<file path="src/rtl/usb_bot_pkg.sv">
// Shared types and constants for the Bulk-Only-Transport initiator:
// FSM states, wrapper signatures, SCSI opcodes and the transfer-length rule.
package usb_bot_pkg;

   typedef enum logic [2:0] {
      ST_IDLE,
      ST_CBW,
      ST_DATA_OUT,
      ST_DATA_IN,
      ST_CSW,
      ST_DONE
   } bot_state_t;

   localparam logic [31:0] CBW_SIGNATURE = 32'h4342_5355;  // "USBC" little-endian
   localparam logic [31:0] CSW_SIGNATURE = 32'h5342_5355;  // "USBS" little-endian
   localparam logic [7:0]  CB_LENGTH     = 8'h0A;

   localparam int CBW_BYTES = 31;
   localparam int CSW_BYTES = 13;

   localparam logic [7:0] OP_TEST_UNIT_READY = 8'h00;
   localparam logic [7:0] OP_REQUEST_SENSE   = 8'h03;
   localparam logic [7:0] OP_INQUIRY         = 8'h12;
   localparam logic [7:0] OP_READ_CAPACITY   = 8'h25;
   localparam logic [7:0] OP_READ10          = 8'h28;
   localparam logic [7:0] OP_WRITE10         = 8'h2A;

   function automatic logic is_rw(input logic [7:0] op);
      return (op == OP_READ10) || (op == OP_WRITE10);
   endfunction

   // Unknown opcodes travel host-to-device with no payload.
   function automatic logic is_data_in(input logic [7:0] op);
      return (op == OP_REQUEST_SENSE) || (op == OP_INQUIRY) ||
             (op == OP_READ_CAPACITY) || (op == OP_READ10);
   endfunction

   function automatic logic [31:0] xfer_len(input logic [7:0]  op,
                                            input logic [15:0] len,
                                            input int unsigned block_size);
      logic [31:0] n;
      case (op)
         OP_REQUEST_SENSE:      n = 32'd18;
         OP_INQUIRY:            n = 32'd36;
         OP_READ_CAPACITY:      n = 32'd8;
         OP_READ10, OP_WRITE10: n = 32'(len) * 32'(block_size);
         default:               n = 32'd0;
      endcase
      return n;
   endfunction

endpackage

</file>
<file path="src/rtl/usb_bot_csw_parser.sv">
// Collects the 13-byte Command Status Wrapper, checks signature and tag,
// and holds status/residue/error flags until the next command clears them.
module usb_bot_csw_parser
   import usb_bot_pkg::*;
(
   input  logic        clk,
   input  logic        rstn,
   input  logic        clear,
   input  logic        enable,
   input  logic        byte_valid,
   input  logic [7:0]  byte_data,
   input  logic [31:0] exp_tag,
   output logic        last,
   output logic [7:0]  status,
   output logic [31:0] residue,
   output logic        err_sig,
   output logic        err_tag
);

   logic [3:0]   count;
   logic [95:0]  head;   // first 12 bytes, byte 0 in bits [7:0]
   logic [103:0] frame;

   assign frame = {byte_data, head};
   assign last  = enable && byte_valid && (count == 4'(CSW_BYTES - 1));

   // NOTE: the header store is only 12 bytes, so it is reset with everything
   // else; an aborted wrapper can never leak stale bytes into the next one.
   always_ff @(posedge clk or negedge rstn) begin
      if (!rstn) begin
         count   <= '0;
         head    <= '0;
         status  <= '0;
         residue <= '0;
         err_sig <= 1'b0;
         err_tag <= 1'b0;
      end else if (clear) begin
         count   <= '0;
         head    <= '0;
         status  <= '0;
         residue <= '0;
         err_sig <= 1'b0;
         err_tag <= 1'b0;
      end else if (enable && byte_valid) begin
         head  <= frame[103:8];
         count <= last ? 4'd0 : count + 4'd1;
         if (last) begin
            status  <= frame[103:96];
            residue <= frame[95:64];
            err_sig <= (frame[31:0] != CSW_SIGNATURE);
            err_tag <= (frame[63:32] != exp_tag);
         end
      end
   end

endmodule

</file>
<file path="src/rtl/usb_msc_bot_initiator.sv">
// Host-side Bulk-Only-Transport initiator: sends the CBW, moves the payload
// in either direction, then collects and checks the CSW.
module usb_msc_bot_initiator
   import usb_bot_pkg::*;
#(
   parameter int unsigned BLOCK_SIZE = 512,
   parameter int unsigned TIMEOUT    = 60000000,
   parameter int unsigned LUN        = 0
) (
   input  logic        clk,
   input  logic        rstn,
   input  logic        cmd_valid,
   output logic        cmd_ready,
   input  logic [7:0]  cmd_opcode,
   input  logic [31:0] cmd_lba,
   input  logic [15:0] cmd_len,
   output logic [7:0]  tx_data,
   output logic        tx_valid,
   input  logic        tx_ready,
   input  logic [7:0]  rx_data,
   input  logic        rx_valid,
   input  logic [7:0]  wdata,
   input  logic        wvalid,
   output logic        wready,
   output logic [7:0]  rdata,
   output logic        rvalid,
   output logic        done,
   output logic [7:0]  done_status,
   output logic [31:0] done_residue,
   output logic        err_sig,
   output logic        err_tag
);

   localparam logic [31:0] TMO_LAST = 32'(TIMEOUT) - 32'd1;

   bot_state_t  state, state_next;

   logic [7:0]   op_q;
   logic [31:0]  lba_q;
   logic [15:0]  len_q;
   logic [31:0]  tag_q;
   logic [31:0]  xfer_q;
   logic         dir_in_q;
   logic [4:0]   cbw_idx;
   logic [31:0]  remaining;
   logic [31:0]  idle_cnt;
   logic         timed_out;

   logic         cmd_fire;
   logic         tmo_hit;
   logic         csw_last;
   logic [7:0]   csw_status;
   logic [127:0] cb_vec;
   logic [247:0] cbw_vec;
   logic [7:0]   cbw_byte;

   assign cmd_fire = (state == ST_IDLE) && cmd_valid;
   assign tmo_hit  = (TIMEOUT != 0) && !rx_valid && (idle_cnt == TMO_LAST);

   // Command block, byte 0 in the low bits; LBA and length are big-endian.
   always_comb begin
      cb_vec       = '0;
      cb_vec[7:0]  = op_q;
      if (is_rw(op_q)) begin
         cb_vec[23:16] = lba_q[31:24];
         cb_vec[31:24] = lba_q[23:16];
         cb_vec[39:32] = lba_q[15:8];
         cb_vec[47:40] = lba_q[7:0];
         cb_vec[63:56] = len_q[15:8];
         cb_vec[71:64] = len_q[7:0];
      end else begin
         cb_vec[39:32] = xfer_q[7:0];
      end
   end

   assign cbw_vec  = {cb_vec, CB_LENGTH, 8'(LUN), (dir_in_q ? 8'h80 : 8'h00),
                      xfer_q, tag_q, CBW_SIGNATURE};
   assign cbw_byte = cbw_vec[{cbw_idx, 3'b000} +: 8];

   // NOTE: every output of this block gets a default before the case, so no
   // path through it can infer a latch.
   always_comb begin
      state_next = state;
      cmd_ready  = 1'b0;
      tx_valid   = 1'b0;
      tx_data    = 8'h00;
      wready     = 1'b0;
      done       = 1'b0;
      case (state)
         ST_IDLE: begin
            cmd_ready = 1'b1;
            if (cmd_valid) state_next = ST_CBW;
         end
         ST_CBW: begin
            tx_valid = 1'b1;
            tx_data  = cbw_byte;
            if (tx_ready && (cbw_idx == 5'(CBW_BYTES - 1))) begin
               if (xfer_q == 32'd0) state_next = ST_CSW;
               else if (dir_in_q)   state_next = ST_DATA_IN;
               else                 state_next = ST_DATA_OUT;
            end
         end
         ST_DATA_OUT: begin
            tx_valid = wvalid;
            tx_data  = wdata;
            wready   = tx_ready;
            if (wvalid && tx_ready && (remaining == 32'd1)) state_next = ST_CSW;
         end
         ST_DATA_IN: begin
            if (tmo_hit)                                   state_next = ST_DONE;
            else if (rx_valid && (remaining == 32'd1))     state_next = ST_CSW;
         end
         ST_CSW: begin
            if (csw_last || tmo_hit) state_next = ST_DONE;
         end
         ST_DONE: begin
            done       = 1'b1;
            state_next = ST_IDLE;
         end
         default: state_next = ST_IDLE;
      endcase
   end

   // NOTE: all clocked state below uses non-blocking assignments so every
   // register samples the pre-edge values of its neighbours.
   always_ff @(posedge clk or negedge rstn) begin
      if (!rstn) state <= ST_IDLE;
      else       state <= state_next;
   end

   always_ff @(posedge clk or negedge rstn) begin
      if (!rstn) begin
         op_q     <= '0;
         lba_q    <= '0;
         len_q    <= '0;
         tag_q    <= '0;
         xfer_q   <= '0;
         dir_in_q <= 1'b0;
      end else if (cmd_fire) begin
         op_q     <= cmd_opcode;
         lba_q    <= cmd_lba;
         len_q    <= cmd_len;
         tag_q    <= tag_q + 32'd1;
         xfer_q   <= xfer_len(cmd_opcode, cmd_len, BLOCK_SIZE);
         dir_in_q <= is_data_in(cmd_opcode);
      end
   end

   always_ff @(posedge clk or negedge rstn) begin
      if (!rstn) begin
         cbw_idx   <= '0;
         remaining <= '0;
      end else begin
         if (cmd_fire)                               cbw_idx <= '0;
         else if ((state == ST_CBW) && tx_ready)     cbw_idx <= cbw_idx + 5'd1;

         if (cmd_fire)
            remaining <= xfer_len(cmd_opcode, cmd_len, BLOCK_SIZE);
         else if (((state == ST_DATA_OUT) && wvalid && tx_ready) ||
                  ((state == ST_DATA_IN) && rx_valid))
            remaining <= remaining - 32'd1;
      end
   end

   // Inactivity watchdog for the device-to-host phases.
   always_ff @(posedge clk or negedge rstn) begin
      if (!rstn) begin
         idle_cnt  <= '0;
         timed_out <= 1'b0;
      end else begin
         if ((state_next != state) || rx_valid)
            idle_cnt <= '0;
         else if ((state == ST_DATA_IN) || (state == ST_CSW))
            idle_cnt <= idle_cnt + 32'd1;

         if (cmd_fire)
            timed_out <= 1'b0;
         else if (tmo_hit && ((state == ST_DATA_IN) || (state == ST_CSW)))
            timed_out <= 1'b1;
      end
   end

   always_ff @(posedge clk or negedge rstn) begin
      if (!rstn) begin
         rvalid <= 1'b0;
         rdata  <= '0;
      end else begin
         rvalid <= (state == ST_DATA_IN) && rx_valid;
         if ((state == ST_DATA_IN) && rx_valid) rdata <= rx_data;
      end
   end

   usb_bot_csw_parser u_csw (
      .clk        (clk),
      .rstn       (rstn),
      .clear      (cmd_fire),
      .enable     (state == ST_CSW),
      .byte_valid (rx_valid),
      .byte_data  (rx_data),
      .exp_tag    (tag_q),
      .last       (csw_last),
      .status     (csw_status),
      .residue    (done_residue),
      .err_sig    (err_sig),
      .err_tag    (err_tag)
   );

   assign done_status = (timed_out || err_sig || err_tag) ? 8'hFF : csw_status;

endmodule

</file>
<file path="config.mk">
export PLATFORM = asap7
export DESIGN_NAME = usb_msc_bot_initiator
export DESIGN_NICKNAME = d
export VERILOG_FILES = /design/src/rtl/usb_bot_pkg.sv /design/src/rtl/usb_bot_csw_parser.sv /design/src/rtl/usb_msc_bot_initiator.sv
export SDC_FILE = /design/constraint.sdc
export NUM_CORES = 1
export LEC_CHECK = 0
export BUFFER_PORTS_ARGS = -buffer_cell BUFx2_ASAP7_75t_R
export CAP_MARGIN = 20
export CORE_MARGIN = 1
export CORE_UTILIZATION = 55
export CORNER = TC
export DETAILED_ROUTE_END_ITERATION = 7
export GPL_TIMING_DRIVEN = 0
export PLACE_DENSITY = 0.78
export SYNTH_ARGS = -nofsm -noshare
export SYNTH_HDL_FRONTEND = slang
export SYNTH_SLANG_ARGS = --single-unit
</file>
<file path="constraint.sdc">
# times in ps, capacitances in fF
create_clock -name clk -period 470 [get_ports clk]
set_input_delay 94 -clock clk [delete_from_list [all_inputs] [get_ports clk]]
set_output_delay 94 -clock clk [all_outputs]
set_load 0.5 [all_outputs]
</file>
Word-level counts from Yosys, hierarchy flattened

Index checks and enable logic that the tools add are counted.

Register bits: 345
Bits of input ports: 78
Output and inout bits: 63
Logic and storage cells: 124

Add/subtract/negate cells: 5
Equal/unequal tests: 19
Shift operators: 1
Muxes and demuxes: 46
Reduce and logical (&&, ||, !) cells: 34

Operators with widths:

| cell                    | number |
|---|---|
| $shiftx A248 B9 Y8      | 1 |
| $mux W32                | 7 |
| $mux W96                | 2 |
| $pmux W25 S4            | 1 |
| $add A32 B1 Y32 const B | 2 |
| $mux W8                 | 7 |
| $eq A8 B6 Y1 const B    | 5 |
| $eq A32 B1 Y1 const B   | 1 |
| $eq A32 B26 Y1 const B  | 1 |
| $logic_not A32 Y1       | 1 |
| $mux W16                | 2 |
| $ne A32 B31 Y1 const B  | 1 |
| $ne A32 B32 Y1          | 1 |
| $sub A32 B1 Y32 const B | 1 |
| $mux W3                 | 7 |
| $pmux W8 S2             | 1 |
| $pmux W3 S5             | 1 |
| $logic_and A1 B1 Y1     | 13 |
| $mux W1                 | 12 |
| $mux W4                 | 3 |
| $reduce_bool A2 Y1      | 6 |
| $logic_or A1 B1 Y1      | 10 |
| $mux W5                 | 2 |
| $eq A8 B2 Y1 const B    | 1 |
| 14 further kinds        | 16 |

Depth between registers and ports, before layout

Word-level depth: 9
Mapped depth: 9

Modules after synthesis

A second synthesis with hierarchy kept.

Cell total of the unflattened synthesis: 1721
Area, all modules: 256.010 µm²

Modules (own cells, without submodules):

| module                | instances | cells each | area an instance (µm²) | sequential area each (µm²) |
|---|---|---|---|---|
| usb_msc_bot_initiator | 1         | 1082       | 157.143                | 72.025 |
| usb_bot_csw_parser    | 1         | 639        | 98.867                 | 53.829 |

Least setup slack after synthesis

OpenSTA, ideal clock, no wires.

Path kind: register -> register
From: register tag_q[7]
To: register tag_q[28]
Arrival: 420.6 ps
Required time: 451.1 ps
Path slack: 30.4 ps
Stages on the path, launching flop included: 9
Path buffers: 1
Clock period less this slack: 439.6 ps
Cell sequence: DFFASRHQNx1 -> OR4x1 -> OR4x1 -> OR4x1 -> OR5x1 -> BUFx3 -> OR4x1 -> OR4x1 -> XOR2x2

Cells in the longest elaborated chain, start to end: 1

RTL lines:

| what                     | RTL line                     | source |
|---|---|---|
| start: declaration       | usb_msc_bot_initiator.sv:41  | `logic [31:0] tag_q;` |
| start signal: assignment | usb_msc_bot_initiator.sv:143 | `tag_q <= tag_q + 32'd1;` |
| $add A32 B1 Y32          | usb_msc_bot_initiator.sv:143 |  |

Every way passes these cells.
A chain may end at the register's enable or synchronous reset.

Final worst setup path

From: register cbw_idx[1]
To: output tx_data[7]

Cells in the longest elaborated chain, start to end: 2

RTL lines:

| what                     | RTL line                     | source |
|---|---|---|
| start: declaration       | usb_msc_bot_initiator.sv:44  | `logic [4:0] cbw_idx;` |
| start signal: assignment | usb_msc_bot_initiator.sv:155 | `else if ((state == ST_CBW) && tx_ready) cbw_idx <= cbw_idx + 5'd1;` |
| $shiftx A248 B9 Y8       | usb_msc_bot_initiator.sv:78  | `assign cbw_byte = cbw_vec[{cbw_idx, 3'b000} +: 8];` |
| $pmux W8 S2              | usb_msc_bot_initiator.sv:89  | `case (state)` |
| end: declaration         | usb_msc_bot_initiator.sv:17  | `output logic [7:0] tx_data,` |

Every way passes these cells.

==> summary.txt <==
worst path arrival time - 411 ps
Max VDD drop - 3800 µV
Die W - 23.0 µm
fmax - 1980 MHz
final hold viol count - 0
Post-Route Setup TNS - -240 ps
RSZ-0062 raised after global routing - true
clock latency on the worst-skew pair - 104 ps
RePlAce Congestion - 0.611
cell area after layout - 287 µm²
GRT Residual Overflow - 0
cell taking the most area after synthesis - DFFASRHQNx1
Synth top area share - 51.8%
Power Dens Cells - 5270 mW/mm²
Area growth, synth to finish - 18.4%
FF-to-FF Start - state[0]
clock sink count - 332
CTS H-tree depth - 2
async set-reset flop share out of synthesis - 100%
largest net degree at the start of global routing - 101
# IOs - 141
CTS tree - built
aggregate global-route resource usage - 12.5%
relative slew slack - 40.8%
Slew @ Worst Pin - 189 ps
via count - 17500
Synth area leaders - DFFASRHQNx1 52%, OAI22x1 7.7%, AO21x1 4.4%, XOR2x2 4.3%, NOR2x1 3.2%
startpoint types - flip-flop
first-pass GRT wire length - 8520 µm
Pwr Total - 1.52 mW
row cnt - 77
origin of the worst min-delay path - cmd_lba[1]
Setup Viol. Count Final - 9
failing checks - setup timing
via count of the first global-routing pass - 15300
Post-DRT Antenna Nets - 0
Pleak - 246 nW
status - complete, but fails checks
Final nets - 2114
Post-Route WL - 5600 µm
Hold/Removal Path Class - input port to flip-flop
# Max-Cap Violations - 0
average wire per standard cell - 2.52 µm
Final min period - 505 ps
worst hold path depth - 2
post-route worst setup slack - -35.4 ps
Reg2Reg Depth - 9
count of different cell masters after synthesis - 36
drt first pass iters - 4
core area - 436 µm²
Final Max Slew Viols - 0
fraction of layout cells with a size suffix above 1 - 27.8%
Setup crit end kind - output port
Initial Utilization - 55.7%
HPWL Detailed - 4070 µm
CTS clk-pin slew, worst paths - 16 ps
Vias/cell - 7.88
most common cell in the netlist - DFFASRHQNx1
Ys Warns - 1
n_diodes - 0
Die ar. - 529 µm²
worst clock skew - 8.79 ps
root buffer selected by CTS - BUFx4
final worst path period share - 108%
Post-synth top flop - DFFASRHQNx1
placed cell area - 273 µm²
Gate Count Post-Synth - 1498
leading cell types by count after synthesis - 332 x DFFASRHQNx1, 137 x INVx1, 128 x OAI22x1, 122 x AO21x1, 95 x BUFx2
Worst Setup SP - cbw_idx[1]
syn_area_per_cell - 0.162 µm²
critical path type - flip-flop to output port
Synth Register Bits - 332
number of port buffers - 140
CTS Buf Count - 40
Worst Path Max Fanout - 10
synthesized area - 243 µm²
drt drc - 0
chip height - 23.0 µm
sequential share of the synthesized area - 51.8%
DR iter-0 viols - 450
clk buf depth - 3
CP required - 376 ps
## registers in the layout (all words and copies together), names as in the netlist
| register | flops |
|---|---|
| dir_in_q | 1 |
| u_csw.count | 4 |
| xfer_q | 19 |
| cbw_idx | 5 |
| state | 3 |
| u_csw.err_tag | 1 |
| op_q | 8 |
| timed_out | 1 |
| u_csw.status | 8 |
| len_q | 16 |
| idle_cnt | 32 |
| tag_q | 32 |
| u_csw.residue | 32 |
| rdata | 8 |
| lba_q | 32 |
| u_csw.head | 96 |
| u_csw.err_sig | 1 |
| rvalid | 1 |
| remaining | 32 |
## metrics by stage
step / utilization, % / hold WS, ps / cells / setup slack [ps]
2_1_floorplan: - / 54.7 / 1829 / 30.4
5_1_grt: 66.0 / 0.990 / 2216 / -49.4
6_report: 66.0 / 9.51 / 2216 / -35.4
4_1_cts: 65.8 / 5.58 / 2208 / -35.0
3_3_place_gp: 62.4 / 56.9 / 2123 / -231
3_5_place_dp: 62.8 / 56.9 / 2126 / -29.1
## area by class of cell
cell class,count,area [µm²]
Fill cell,2157,148
Sequential cell,332,126
Multi-Input combinational cell,931,104
Tie cell,332,14.5
Timing Repair Buffer,166,13.8
Clock buffer,62,10.1
Buffer,96,8.02
Inverter,137,6.07
Tap cell,154,4.49
Clock inverter,6,0.481
## power by group
group	total [mW]	internal [mW]	switching [mW]
combinational	0.111	0.0436	0.0668
sequential	0.685	0.668	0.0177
clock	0.720	0.417	0.303
total	1.52	1.13	0.388
## kinds of logic (layout without fill, tap and decap cells)
group	count (synthesis)	count (layout)	share of synthesized area, %
AOI/OAI and AO/OA	425	425	21.3
and+or+nand+nor	423	423	16.0
DFF	332	332	51.8
buffers and inverters	234	467	5.42
xor gates and xnor gates	83	83	5.50
other	1	332	0.0180
## what timing repair did
item | in CTS | in global routing
endpoints found under the setup margin | 9 | 9
cloned | 1 | 0
endpoints found under the hold margin | 29 | 0
pin swaps | 10 | 3
resized for setup | 51 | 2
hold buffers | 1 | 0
setup buffers | 13 | 9
## final timing paths
kind	endpoint	slack (ps)
worst max register to register	tag_q[28]	-4
min in group asynchronous	u_csw.residue[10]	11
worst min-delay path	lba_q[1]	10
worst max-delay path	tx_data[7]	-35
worst min register to register	u_csw.head[9]	53
max in group asynchronous	lba_q[20]	259
## placed cells by master (no fill, tap or decap), types with 9 or more instances in the layout
master | Yosys | layout
TIEHIx1 | 1 | 332
OR2x2 | 21 | 21
OR5x1 | 12 | 12
NOR2x1 | 88 | 88
OA211x2 | 25 | 25
XOR2x2 | 65 | 65
BUFx2 | 95 | 222
INVx1 | 137 | 133
OR4x1 | 34 | 33
BUFx6f | 1 | 9
BUFx3 | 1 | 30
AND4x1 | 30 | 30
AO32x1 | 30 | 30
AND3x1 | 52 | 52
BUFx8 | 0 | 46
OAI22x1 | 128 | 128
AND5x1 | 13 | 13
NAND2x1 | 59 | 55
OAI21x1 | 24 | 24
AND2x2 | 73 | 72
AOI21x1 | 10 | 10
AOI211x1 | 12 | 12
AO21x1 | 122 | 122
XNOR2x2 | 16 | 16
AO22x1 | 18 | 18
OR3x1 | 40 | 40
DFFASRHQNx1 | 332 | 332
AO221x1 | 21 | 21
OA21x2 | 24 | 24
## metal layers
metal / vias to the layer above / wire [µm] / global-route usage (%)
M7: - / 0 / 0
M6: 0 / 2 / 0
M5: 4 / 152 / 2.72
M4: 147 / 722 / 2.81
M3: 1521 / 2870 / 26.1
M2: 9737 / 1850 / 29.7
M1: 6052 / - / -
## worst max-delay path, cell delays in order (launching register included)
cell and delay, ps:
DFFASRHQNx1 59, BUFx6f 25, BUFx12f 23, NAND2x1 9, OA211x2 36, OR3x1 34, AO32x1 34, AO32x1 32
AO32x1 31, BUFx2 19
Power figures use the tool's default switching activity.
